--- config.mk ---
export PLATFORM = ihp-sg13g2
export DESIGN_NAME = pkt_fifo_sync
export DESIGN_NICKNAME = d
export VERILOG_FILES = /design/src/rtl/pkt_fifo_pkg.sv /design/src/rtl/pkt_fifo_mem.sv /design/src/rtl/pkt_fifo_sync.sv
export SDC_FILE = /design/constraint.sdc
export NUM_CORES = 1
export LEC_CHECK = 0
export ABC_AREA = 0
export BUFFER_PORTS_ARGS = -buffer_cell sg13g2_buf_4
export CORE_ASPECT_RATIO = 1.75
export CORE_MARGIN = 17
export CORE_UTILIZATION = 55
export CTS_BUF_LIST = sg13g2_buf_4 sg13g2_buf_8 sg13g2_buf_16
export DETAILED_ROUTE_END_ITERATION = 8
export GPL_ROUTABILITY_DRIVEN = 0
export PLACE_DENSITY = 0.79
export SLEW_MARGIN = 0
export SYNTH_ARGS = -nofsm -noshare
export SYNTH_HDL_FRONTEND = slang
export SYNTH_SLANG_ARGS = --single-unit
export TNS_END_PERCENT = 5
--- constraint.sdc ---
create_clock -name CLK -period 1.6 [get_ports CLK]
set_input_delay 0.16 -clock CLK [delete_from_list [all_inputs] [get_ports CLK]]
set_output_delay 0.16 -clock CLK [all_outputs]
set_load 0.005 [all_outputs]
--- src/rtl/pkt_fifo_pkg.sv ---
// Shared types and helpers for the packet FIFO: write-side state enum,
// default widths and modulo pointer difference.
package pkt_fifo_pkg;

  localparam int DEF_DATA_WIDTH = 8;
  localparam int DEF_ADDR_WIDTH = 4;

  typedef enum logic {
    ST_ACCEPT  = 1'b0,
    ST_DISCARD = 1'b1
  } wr_state_e;

  // Difference a - b wrapped to aw+1 bits (pointer width incl. wrap bit).
  function automatic int unsigned ptr_diff(int unsigned a, int unsigned b, int aw);
    return (a - b) & ((32'd1 << (aw + 1)) - 32'd1);
  endfunction

endpackage

--- src/rtl/pkt_fifo_mem.sv ---
// Dual-port word store {last, data}; read port is registered by default,
// asynchronous (head peek, zero while not valid) when FWFT_EN is defined.
module pkt_fifo_mem #(
  parameter int DATA_WIDTH = 8,
  parameter int ADDR_WIDTH = 4
) (
  input  logic                  clk_i,
`ifndef FWFT_EN
  input  logic                  rst_i,
`endif
  input  logic                  we_i,
  input  logic [ADDR_WIDTH-1:0] waddr_i,
  input  logic [DATA_WIDTH:0]   wdata_i,
  input  logic                  rd_en_i,
  input  logic [ADDR_WIDTH-1:0] raddr_i,
  output logic [DATA_WIDTH:0]   rdata_o,
  output logic                  head_last_o
);

  localparam int DEPTH = 2 ** ADDR_WIDTH;

  logic [DATA_WIDTH:0] mem_q [DEPTH];

  always_ff @(posedge clk_i) begin
    if (we_i) mem_q[waddr_i] <= wdata_i;
  end

  // Last bit of the head word is needed combinationally for packet counting.
  assign head_last_o = mem_q[raddr_i][DATA_WIDTH];

`ifdef FWFT_EN
  assign rdata_o = rd_en_i ? mem_q[raddr_i] : '0;
`else
  logic [DATA_WIDTH:0] rdata_q;

  always_ff @(posedge clk_i) begin
    if (rst_i)        rdata_q <= '0;
    else if (rd_en_i) rdata_q <= mem_q[raddr_i];
  end

  assign rdata_o = rdata_q;
`endif

endmodule

--- src/rtl/pkt_fifo_sync.sv ---
// Packet FIFO: speculative write pointer, commit pointer, read pointer.
// States: ST_ACCEPT = storing words | ST_DISCARD = dropping rest of overflowed packet. FWFT_EN selects fall-through reads.
module pkt_fifo_sync
  import pkt_fifo_pkg::*;
#(
  parameter int DATA_WIDTH    = DEF_DATA_WIDTH,
  parameter int ADDR_WIDTH    = DEF_ADDR_WIDTH,
  parameter int AFULL_MARGIN  = 2,
  parameter int AEMPTY_MARGIN = 2
) (
  input  logic                  CLK,
  input  logic                  RST,
  input  logic                  W_INC,
  input  logic [DATA_WIDTH-1:0] WR_DATA,
  input  logic                  W_LAST,
  input  logic                  W_DROP,
  output logic                  FULL,
  output logic                  ALMOST_FULL,
  input  logic                  R_INC,
  output logic [DATA_WIDTH-1:0] RD_DATA,
  output logic                  RD_LAST,
  output logic                  EMPTY,
  output logic                  ALMOST_EMPTY,
  output logic [ADDR_WIDTH:0]   OCCUPANCY,
  output logic [ADDR_WIDTH:0]   PKT_COUNT,
  output logic                  OVERFLOW,
  output logic                  UNDERFLOW,
  input  logic                  CLR_ERR
);

  localparam int DEPTH = 2 ** ADDR_WIDTH;
  localparam int PW    = ADDR_WIDTH + 1;

  logic [PW-1:0] wr_q, wr_d, cm_q, cm_d, rd_q, rd_d, pkt_q, pkt_d;
  logic [PW-1:0] occ, cocc;
  wr_state_e     state_q, state_d;
  logic          ovf_q, ovf_d, udf_q, udf_d;
  logic          full, empty, do_wr, do_pop, commit, head_last;
  logic [DATA_WIDTH:0] rword;

  assign occ    = PW'(ptr_diff(32'(wr_q), 32'(rd_q), ADDR_WIDTH));
  assign cocc   = PW'(ptr_diff(32'(cm_q), 32'(rd_q), ADDR_WIDTH));
  assign full   = (occ == PW'(DEPTH));
  assign empty  = (cm_q == rd_q);
  assign do_pop = R_INC && !empty;

  always_comb begin
    state_d = state_q;
    wr_d    = wr_q;
    cm_d    = cm_q;
    do_wr   = 1'b0;
    commit  = 1'b0;
    if (W_DROP) begin
      wr_d    = cm_q;
      state_d = ST_ACCEPT;
    end else if (W_INC) begin
      if (full) begin
        // Overflowed packet is abandoned; skip its tail unless this was the tail.
        wr_d    = cm_q;
        state_d = W_LAST ? ST_ACCEPT : ST_DISCARD;
      end else begin
        unique case (state_q)
          ST_ACCEPT: begin
            do_wr = 1'b1;
            wr_d  = wr_q + 1'b1;
            if (W_LAST) begin
              cm_d   = wr_q + 1'b1;
              commit = 1'b1;
            end
          end
          ST_DISCARD: if (W_LAST) state_d = ST_ACCEPT;
          default: ;
        endcase
      end
    end
  end

  always_comb begin
    rd_d  = do_pop ? rd_q + 1'b1 : rd_q;
    ovf_d = (ovf_q && !CLR_ERR) || (W_INC && full && !W_DROP);
    udf_d = (udf_q && !CLR_ERR) || (R_INC && empty);
    unique case ({commit, do_pop && head_last})
      2'b10:   pkt_d = pkt_q + 1'b1;
      2'b01:   pkt_d = pkt_q - 1'b1;
      default: pkt_d = pkt_q;
    endcase
  end

  always_ff @(posedge CLK) begin
    if (RST) begin
      state_q <= ST_ACCEPT;
      wr_q    <= '0;
      cm_q    <= '0;
      rd_q    <= '0;
      pkt_q   <= '0;
      ovf_q   <= 1'b0;
      udf_q   <= 1'b0;
    end else begin
      state_q <= state_d;
      wr_q    <= wr_d;
      cm_q    <= cm_d;
      rd_q    <= rd_d;
      pkt_q   <= pkt_d;
      ovf_q   <= ovf_d;
      udf_q   <= udf_d;
    end
  end

  pkt_fifo_mem #(
    .DATA_WIDTH(DATA_WIDTH),
    .ADDR_WIDTH(ADDR_WIDTH)
  ) u_mem (
    .clk_i      (CLK),
`ifndef FWFT_EN
    .rst_i      (RST),
    .rd_en_i    (do_pop),
`else
    .rd_en_i    (!empty),
`endif
    .we_i       (do_wr),
    .waddr_i    (wr_q[ADDR_WIDTH-1:0]),
    .wdata_i    ({W_LAST, WR_DATA}),
    .raddr_i    (rd_q[ADDR_WIDTH-1:0]),
    .rdata_o    (rword),
    .head_last_o(head_last)
  );

  assign FULL         = full;
  assign ALMOST_FULL  = (occ >= PW'(DEPTH - AFULL_MARGIN));
  assign EMPTY        = empty;
  assign ALMOST_EMPTY = (cocc <= PW'(AEMPTY_MARGIN));
  assign OCCUPANCY    = occ;
  assign PKT_COUNT    = pkt_q;
  assign OVERFLOW     = ovf_q;
  assign UNDERFLOW    = udf_q;
  assign RD_DATA      = rword[DATA_WIDTH-1:0];
  assign RD_LAST      = rword[DATA_WIDTH];

endmodule

==> out/results.tsv, run 1 <==
metric	value	unit
largest net degree at the start of global routing	17	
Metal4 WL	1260	microns
Routed WL per cell	29.5	microns
cts bufs inserted	49	
die area	42900	sq um
Comb pwr share	10.9	%
max-fanout violation count	1	
DRT Pass-1 Iters	4	
DRC	0	
share of cells above drive strength 1	16.9	%
Tot GR Track Use	9.90	%
worst hold margin	0.0918	ns
min cycle time layout	1.77	ns
Crit. End Element	output port	
NetSw	2.16	mW
pre-CTS setup slack	-0.155	ns
clock share of power	35.3	%
Final Cycle Share	111	%
Hold Path Class	primary input to register	
clock latency on the worst-skew pair	0.37	ns
RSZ-0062 raised after global routing	yes	
number of global-route vias before repair	6543	
Yosys cell types	34	
final WL	31000	microns
Metal2 wire length	18400	microns
Synth area leaders	dfrbpq_1 54%, mux2_1 18%, mux4_1 10%	
reg-to-reg slack, setup	-0.16	ns
placed cells	963	
first-pass GRT wire length	47600	microns
H-Tree Depth	5	
core area	28900	sq um
mean area per synthesized cell	23.7	sq um
final non-filler cell total	1053	
Reg-to-Reg End	u_mem.mem_q[4][2]	
top cells by count, synth	180 x dfrbpq_1, 158 x mux2_1, 53 x buf_1	
Worst slew margin	83.1	%
initial antenna violation count	0	
Die X	164	microns
count leader, synth	dfrbpq_1	
CTS Sinks	180	
status	finished with violations	
Yosys warnings	1	
clock skew	0.00592	ns
cell count after synthesis	687	
Clock Tree Buf Depth	3	
Yosys top cell area share	54.2	%
Post-DRT Antenna Nets	0	
fin nets	1058	
TNS Setup	-9.44	ns
pwr dens	598	nW/um^2
number of endpoints failing setup at the final stage	143	
Layout area overhead	28.9	%
count of maximum capacitance violations	0	
Initial Util	56.2	%
# fillers	1125	
Cell Rows	59	
switching share of power	17.2	%
startpoint types	register	
Post-DP HPWL	22800	microns
WL Metal3	11400	microns
number of port buffers	39	
max-slew violations	0	
post-synthesis sequential area ratio	54.2	%
worst r2r src	rd_q[1]	
R2R depth	10	
worst setup margin	-0.175	ns
Tap Count	0	
count of final hold-check violations	0	
Max FO, Critical Path	3	
leakage	676	nW
WS Path Type	register to output port	
die height	261	microns
1st-iter DRT viols	295	
worst setup path end	ALMOST_FULL	
crit path from	rd_q[1]	
vias per cell	6.10	
worst-margin pin slew	0.425	ns
Seq pwr share	53.7	%
Internal	10.4	mW
worst path arrival time	1.61	ns
Via Count	6421	
fmax	563	MHz
failing checks	fanout limit, setup timing	
Root Buffer	buf_8	
post-synth top area cell	dfrbpq_1	
IO Count	40	
commonest register cell after synthesis	dfrbpq_1	
maximum vdd drop	6.78	mV
Post-Syn Area	16300	sq um
count of state elements after synthesis	180	
global route total overflow	0	
Worst Path Required	1.44	ns
ant diodes	0	
Final Power	12.5	mW
CTS tree	done	
clock slew at the register clock pins of the worst setup and hold paths	0.03	ns
==> sequential cells by signal, summed over array words and instances, names as in the netlist, named ones only <==
register	cells
UNDERFLOW	1
state_q	1
rd_q	5
PKT_COUNT	5
u_mem.rdata_o	9
u_mem.mem_q	144
wr_q	5
OVERFLOW	1
cm_q	5
==> layer usage <==
layer	vias to the layer above	GRT usage [%]	part of all wire, %
Metal5	-	0	0
Metal4	0	0.164	4.1
Metal3	236	13.1	37
Metal2	2981	27.8	59
Metal1	3204	-	-
==> per-stage QoR <==
stage	area, sq um	util, %
final	21000	72.5
after global routing	21000	72.5
after CTS	20700	71.7
after detailed placement	18700	64.8
after global placement	18700	64.8
after floorplan	17600	-
==> power by group through the flow <==
stage	clock network, mW	registers [mW]	logic (mW)
after floorplan	0	6.72	0.875
after detailed placement	0	6.78	1.25
after global placement	0	6.76	1.23
final	4.43	6.73	1.37
after global routing	4.66	6.75	1.48
after CTS	4.45	6.73	1.33
==> worst min-delay path by stage <==
stage / startpoint / endpoint / slack, ns / depth (start not counted)
6_report: W_INC / wr_q[0] / 0.09 / 4
5_1_grt: W_INC / wr_q[3] / 0.06 / 5
4_1_cts: CLR_ERR / OVERFLOW / 0.03 / 4
3_5_place_dp: u_mem.rdata_o[8] / u_mem.rdata_o[8] / 0.29 / 2
3_3_place_gp: u_mem.rdata_o[8] / u_mem.rdata_o[8] / 0.29 / 2
2_1_floorplan: R_INC / UNDERFLOW / 0.27 / 2
==> placed cells by master (no fill, tap or decap), drive strengths merged, types with 15 or more instances in the layout <==
cell type	synthesis	routed
dfrbpq	180	180
mux4	44	44
nand2	32	32
inv	14	26
nor2	36	36
nor2b	15	15
buf	73	235
a21oi	17	17
mux2	158	158
tiehi	1	180
==> logic make-up after synthesis <==
group / share of synthesized area [%]
DFF: 54.2
xor gates and xnor gates: 2.05
AOI/OAI and AO/OA: 2.25
other: 0.0446
buffers and inverters: 4.72
muxes: 27.9
and+or+nand+nor: 8.73
==> critical path: stages (launching register included) <==
cell and delay, ns:
dfrbpq_2 0.19, nand2b_1 0.10, a221oi_1 0.21, buf_2 0.14, or3_1 0.10, buf_2 0.10
nand2_2 0.06, nand2_2 0.04, xor2_1 0.12, nand2b_1 0.09, buf_4 0.09
==> layout make-up <==
cell class / count / area (sq um) / area share (%)
flip-flops and latches: 180 / 8820 / 42.1
inverters: 14 / 76.2 / 0.364
clock inverters: 12 / 65.3 / 0.312
multi-input cells: 419 / 6750 / 32.2
tie cells: 180 / 1310 / 6.23
clock buffers: 49 / 1500 / 7.18
repair buffers: 199 / 2430 / 11.6
==> timing repair <==
item | CTS | global route
endpoints found under the setup margin | 138 | 175
resized for setup | 29 | 29
pin swaps | 14 | 13
hold buffers | 12 | 1
hold endpoints to repair | 21 | 1
cloned | 0 | 0
setup buffers | 9 | 8
Note: power is estimated with default switching activity, not from simulation.
==> inputs of run 2 (changes only) <==
--- a/config.mk
+++ b/config.mk
@@ -5,7 +5,6 @@
 export SDC_FILE = /design/constraint.sdc
 export NUM_CORES = 1
 export LEC_CHECK = 0
-export ABC_AREA = 0
 export BUFFER_PORTS_ARGS = -buffer_cell sg13g2_buf_4
 export CORE_ASPECT_RATIO = 1.75
 export CORE_MARGIN = 17
@@ -13,7 +12,7 @@
 export CTS_BUF_LIST = sg13g2_buf_4 sg13g2_buf_8 sg13g2_buf_16
 export DETAILED_ROUTE_END_ITERATION = 8
 export GPL_ROUTABILITY_DRIVEN = 0
-export PLACE_DENSITY = 0.79
+export PLACE_DENSITY_LB_ADDON = 0.08
 export SLEW_MARGIN = 0
 export SYNTH_ARGS = -nofsm -noshare
 export SYNTH_HDL_FRONTEND = slang
==> constraint.sdc (replaced) <==
create_clock -name CLK -period 1.6 [get_ports CLK]
set_input_delay 0.16 -clock CLK [delete_from_list [all_inputs] [get_ports CLK]]
set_output_delay 0.16 -clock CLK [all_outputs]
set_load 0.1 [all_outputs]
==> out/results.tsv, run 2 (same netlist as run 1, synthesis figures left out) <==
metric	value	unit
Cell Rows	59	
max-slew violations	0	
worst setup margin	-0.190	ns
clock latency on the worst-skew pair	0.37	ns
Die X	164	microns
cts bufs inserted	49	
fmax	559	MHz
count of final hold-check violations	0	
worst-margin pin slew	0.271	ns
Post-DRT Antenna Nets	0	
Crit. End Element	output port	
max-fanout violation count	1	
number of port buffers	39	
Layout area overhead	28.0	%
worst path arrival time	1.63	ns
die height	261	microns
worst hold margin	0.0186	ns
clock slew at the register clock pins of the worst setup and hold paths	0.03	ns
NetSw	2.60	mW
number of endpoints failing setup at the final stage	143	
# fillers	1196	
maximum vdd drop	7.25	mV
Comb pwr share	13.9	%
delay-heaviest family, CP	simple AND/OR/NAND/NOR gates	
Clock Tree Buf Depth	3	
Critical Path Max Stage Delay	0.19	ns
1st-iter DRT viols	362	
WP buf/inv	3	
largest net degree at the start of global routing	17	
Worst slew margin	89.2	%
fin nets	1054	
commonest non-fill, non-tap cells in the layout	180 x tiehi, 175 x dfrbpq_1, 158 x mux2_1	
Largest register FFs	144	
share of cells above drive strength 1	16.5	%
core area	28900	sq um
switching share of power	20.0	%
Tot GR Track Use	9.97	%
IO Count	40	
commonest non-fill, non-tap cell in the layout	tiehi	
global route total overflow	0	
CTS tree	done	
DRT Pass-1 Iters	4	
H-Tree Depth	5	
largest reg by FF count	u_mem.mem_q	
die area	42900	sq um
Post-DP HPWL	23400	microns
number of global-route vias before repair	6498	
Tap Count	0	
Via Count	6256	
min cycle time layout	1.79	ns
Routed WL per cell	30.0	microns
initial antenna violation count	0	
leakage	669	nW
WS Path Type	register to output port	
Hold Path Class	primary input to register	
pwr dens	625	nW/um^2
Max FO, Critical Path	4	
DRC	0	
CTS Sinks	180	
Worst path slowest cell	dfrbpq_2	
pre-CTS setup slack	-0.0864	ns
vias per cell	5.96	
RSZ-0062 raised after global routing	yes	
status	finished with violations	
final non-filler cell total	1049	
clock share of power	34.3	%
ant diodes	0	
clock skew	0.0113	ns
Final Power	13.0	mW
Final Cycle Share	112	%
Initial Util	56.2	%
failing checks	fanout limit, setup timing	
final WL	31500	microns
first-pass GRT wire length	47700	microns
startpoint types	register	
Worst Path Required	1.44	ns
Seq pwr share	51.8	%
Internal	10.4	mW
placed cells	965	
CP cell instances	nor2b_2, a221oi_1, buf_1, o21ai_1, buf_2, nand2_1, xnor2_1, nand3_1, nand2b_1, buf_8	
count of maximum capacitance violations	0	
Root Buffer	buf_8	
[run 2: cell types whose count changed in the layout (fill, tap and decap cells not counted), moves of 2 or more]
cell / change
buf_1: +10
dlygate4sd3_1: -7
buf_2: -6
dfrbpq_1: -3
dfrbpq_2: +3
nand2_1: +2
nand2_2: -2
nor2b_1: -2
nor2b_2: +2
[run 2: what timing repair did]
action	4_1_cts	5_1_grt
endpoints found under the hold margin	14	0
endpoints found under the setup margin	137	173
hold buffers	6	0
pin swaps	11	15
setup buffers	8	9
resized for setup	24	24
[run 2: final timing paths]
kind                    start  slack, ns  cells past startpoint                 end
min                WR_DATA[2]       0.02                      2   u_mem.mem_q[9][2]
max reg2reg           rd_q[0]      -0.15                     12  u_mem.mem_q[12][5]
min reg2reg  u_mem.rdata_o[2]       0.30                      2    u_mem.rdata_o[2]
max                   rd_q[0]      -0.19                     10         ALMOST_FULL
[run 2: final cells by class]
class / count / area, sq um / area share [%]
inverter: 14 / 76.2 / 0.366
sequential: 180 / 8830 / 42.4
clock buffer: 49 / 1500 / 7.23
clock inverter: 12 / 65.3 / 0.314
multi-input combinational: 419 / 6740 / 32.4
tie: 180 / 1310 / 6.28
timing repair buffer: 195 / 2280 / 10.9
[run 2: worst reg2reg max path, stage by stage (launching register included)]
cell and delay [ns]:
dfrbpq_2 0.19, nor2b_2 0.12, a221oi_1 0.10, buf_1 0.09
o21ai_1 0.15, nor4_1 0.08, buf_2 0.11, nor3_2 0.12
buf_8 0.12, buf_1 0.08, nand3_1 0.19, buf_8 0.15
mux2_1 0.14
[run 2: layer usage]
layer	wire length [microns]	global-route usage [%]	part of all wire, %
Metal2	18600	28.1	59
Metal3	11600	13.0	37
Metal4	1310	0.369	4.2
Metal5	0	0	0
[run 2: power by group through the flow]
stage | sequential (mW) | clock (mW) | combinational, mW
2_1_floorplan | 6.91 | 0 | 1.09
3_3_place_gp | 6.76 | 0 | 1.67
3_5_place_dp | 6.78 | 0 | 1.69
4_1_cts | 6.73 | 4.49 | 1.76
5_1_grt | 6.76 | 4.69 | 1.93
6_report | 6.73 | 4.47 | 1.81
[run 2: per-stage QoR]
stage,area (sq um),utilization [%],TNS [ns]
floorplan,17600,-,-73.50
global placement,18800,64.9,-2.47
detailed placement,18800,64.9,-4.92
CTS,20600,71.3,-3.65
global route,20800,72.0,-28.06
finish,20800,72.0,-8.39
==> inputs of run 3 (changes only) <==
--- a/config.mk
+++ b/config.mk
@@ -12,7 +12,8 @@
 export CTS_BUF_LIST = sg13g2_buf_4 sg13g2_buf_8 sg13g2_buf_16
 export DETAILED_ROUTE_END_ITERATION = 8
 export GPL_ROUTABILITY_DRIVEN = 0
-export PLACE_DENSITY_LB_ADDON = 0.08
+export PLACE_DENSITY = 0.78
+export SETUP_SLACK_MARGIN = 0.02
 export SLEW_MARGIN = 0
 export SYNTH_ARGS = -nofsm -noshare
 export SYNTH_HDL_FRONTEND = slang
==> out/results.tsv, run 3 (same netlist as run 1, synthesis figures left out) <==
metric	value	unit
final WL	30900	microns
failing checks	fanout limit, setup timing	
count of maximum capacitance violations	0	
number of global-route vias before repair	6694	
Seq pwr share	51.8	%
count of final hold-check violations	0	
cts bufs inserted	49	
share of cells above drive strength 1	17.0	%
Worst Path Required	1.85	ns
leakage	676	nW
Worst slew margin	88.9	%
status	finished with violations	
Tap Count	0	
Root Buffer	buf_8	
RSZ-0062 raised after global routing	yes	
Layout area overhead	29.2	%
CTS Sinks	180	
clock skew	0.00637	ns
Initial Util	56.2	%
DRC	0	
H-Tree Depth	5	
Routed WL per cell	29.0	microns
fin nets	1071	
Final Cycle Share	118	%
Crit. End Element	register	
Internal	10.4	mW
die height	261	microns
final non-filler cell total	1066	
worst hold margin	0.0240	ns
max-slew violations	0	
Max FO, Critical Path	8	
max-fanout violation count	1	
clock latency on the worst-skew pair	0.37	ns
placed cells	966	
Hold Path Class	primary input to register	
reg-to-reg slack, setup	-0.29	ns
ant diodes	0	
Largest register FFs	144	
R2R depth	12	
worst setup margin	-0.290	ns
number of port buffers	39	
largest net degree at the start of global routing	17	
pre-CTS setup slack	-0.173	ns
fmax	529	MHz
commonest non-fill, non-tap cells in the layout	180 x tiehi, 177 x dfrbpq_1, 158 x mux2_1	
Post-DP HPWL	23500	microns
Clock Tree Buf Depth	3	
startpoint types	register	
global route total overflow	0	
first-pass GRT wire length	47800	microns
worst path arrival time	2.14	ns
die area	42900	sq um
1st-iter DRT viols	411	
Reg-to-Reg End	u_mem.mem_q[6][1]	
Post-DRT Antenna Nets	0	
min cycle time layout	1.89	ns
worst-margin pin slew	0.278	ns
NetSw	2.58	mW
DRT Pass-1 Iters	5	
vias per cell	6.09	
worst r2r src	rd_q[0]	
core area	28900	sq um
CTS tree	done	
switching share of power	19.8	%
WS Path Type	register to register	
number of endpoints failing setup at the final stage	167	
Final Power	13.0	mW
IO Count	40	
clock share of power	34.0	%
worst setup path end	u_mem.mem_q[6][1]	
maximum vdd drop	7.18	mV
Comb pwr share	14.2	%
Cell Rows	59	
pwr dens	619	nW/um^2
Tot GR Track Use	9.84	%
clock slew at the register clock pins of the worst setup and hold paths	0.03	ns
Die X	164	microns
commonest non-fill, non-tap cell in the layout	tiehi	
largest reg by FF count	u_mem.mem_q	
crit path from	rd_q[0]	
Via Count	6488	
initial antenna violation count	0	
-- run 3: changes by cell type in the layout (fill, tap and decap cells not counted), sizes merged --
cell	previous run	this run
buf	238	251
dlygate4sd3	6	10
-- run 3: critical path, cell delays in order, from the launching register on --
cell and delay (ns):
dfrbpq_1 0.19, nor2b_2 0.13, a221oi_1 0.09, buf_2 0.12, buf_2 0.08, or3_1 0.16
buf_1 0.08, and3_2 0.11, nor3_2 0.24, nand4_1 0.22, buf_4 0.13, buf_8 0.09
mux2_1 0.13
-- run 3: final cells by class --
type	count	area (sq um)
inverter	14	76.2
sequential	180	8820
clock buffer	49	1500
multi-input combinational	419	6760
fill	1101	7900
tie	180	1310
timing repair buffer	212	2470
clock inverter	12	65.3
-- run 3: per-layer routing --
layer	up-vias	track usage [%]	part of all wire, %	routed length [microns]
Metal1	3206	-	-	-
Metal2	3075	27.3	59	18200
Metal3	205	12.9	36	11200
Metal4	2	0.585	4.8	1490
Metal5	-	0	0.0065	2
-- run 3: how the worst min path moves through the flow --
stage / start / endpoint / slack, ns / cells after the start
3_3_place_gp: u_mem.rdata_o[1] / u_mem.rdata_o[1] / 0.30 / 2
2_1_floorplan: R_INC / UNDERFLOW / 0.27 / 2
5_1_grt: W_LAST / u_mem.mem_q[9][8] / 0.005 / 2
4_1_cts: W_LAST / u_mem.mem_q[9][8] / 0.003 / 2
3_5_place_dp: u_mem.rdata_o[1] / u_mem.rdata_o[1] / 0.29 / 2
6_report: W_LAST / u_mem.mem_q[9][8] / 0.02 / 2
-- run 3: timing repair --
item / CTS / global route
pin swaps: 25 / 12
setup buffers: 26 / 3
hold endpoints to repair: 24 / 0
resized for setup: 57 / 15
hold buffers: 10 / 0
endpoints found under the setup margin: 166 / 178
-- run 3: power by group through the flow --
stage               clock network, mW  logic (mW)  registers (mW)
finish                           4.43        1.84            6.73
global route                     4.63        1.95            6.76
CTS                              4.45        1.80            6.73
detailed placement                  0        1.67            6.78
global placement                    0        1.64            6.76
floorplan                           0        1.09            6.91
-- run 3: stage by stage --
stage	setup TNS (ns)	instance area, sq um	util [%]
after detailed placement	-12.08	18600	64.5
after floorplan	-73.50	17600	-
after CTS	-8.38	20900	72.3
final	-28.11	21000	72.7
after global placement	-0.972	18600	64.5
after global routing	-42.57	21000	72.7
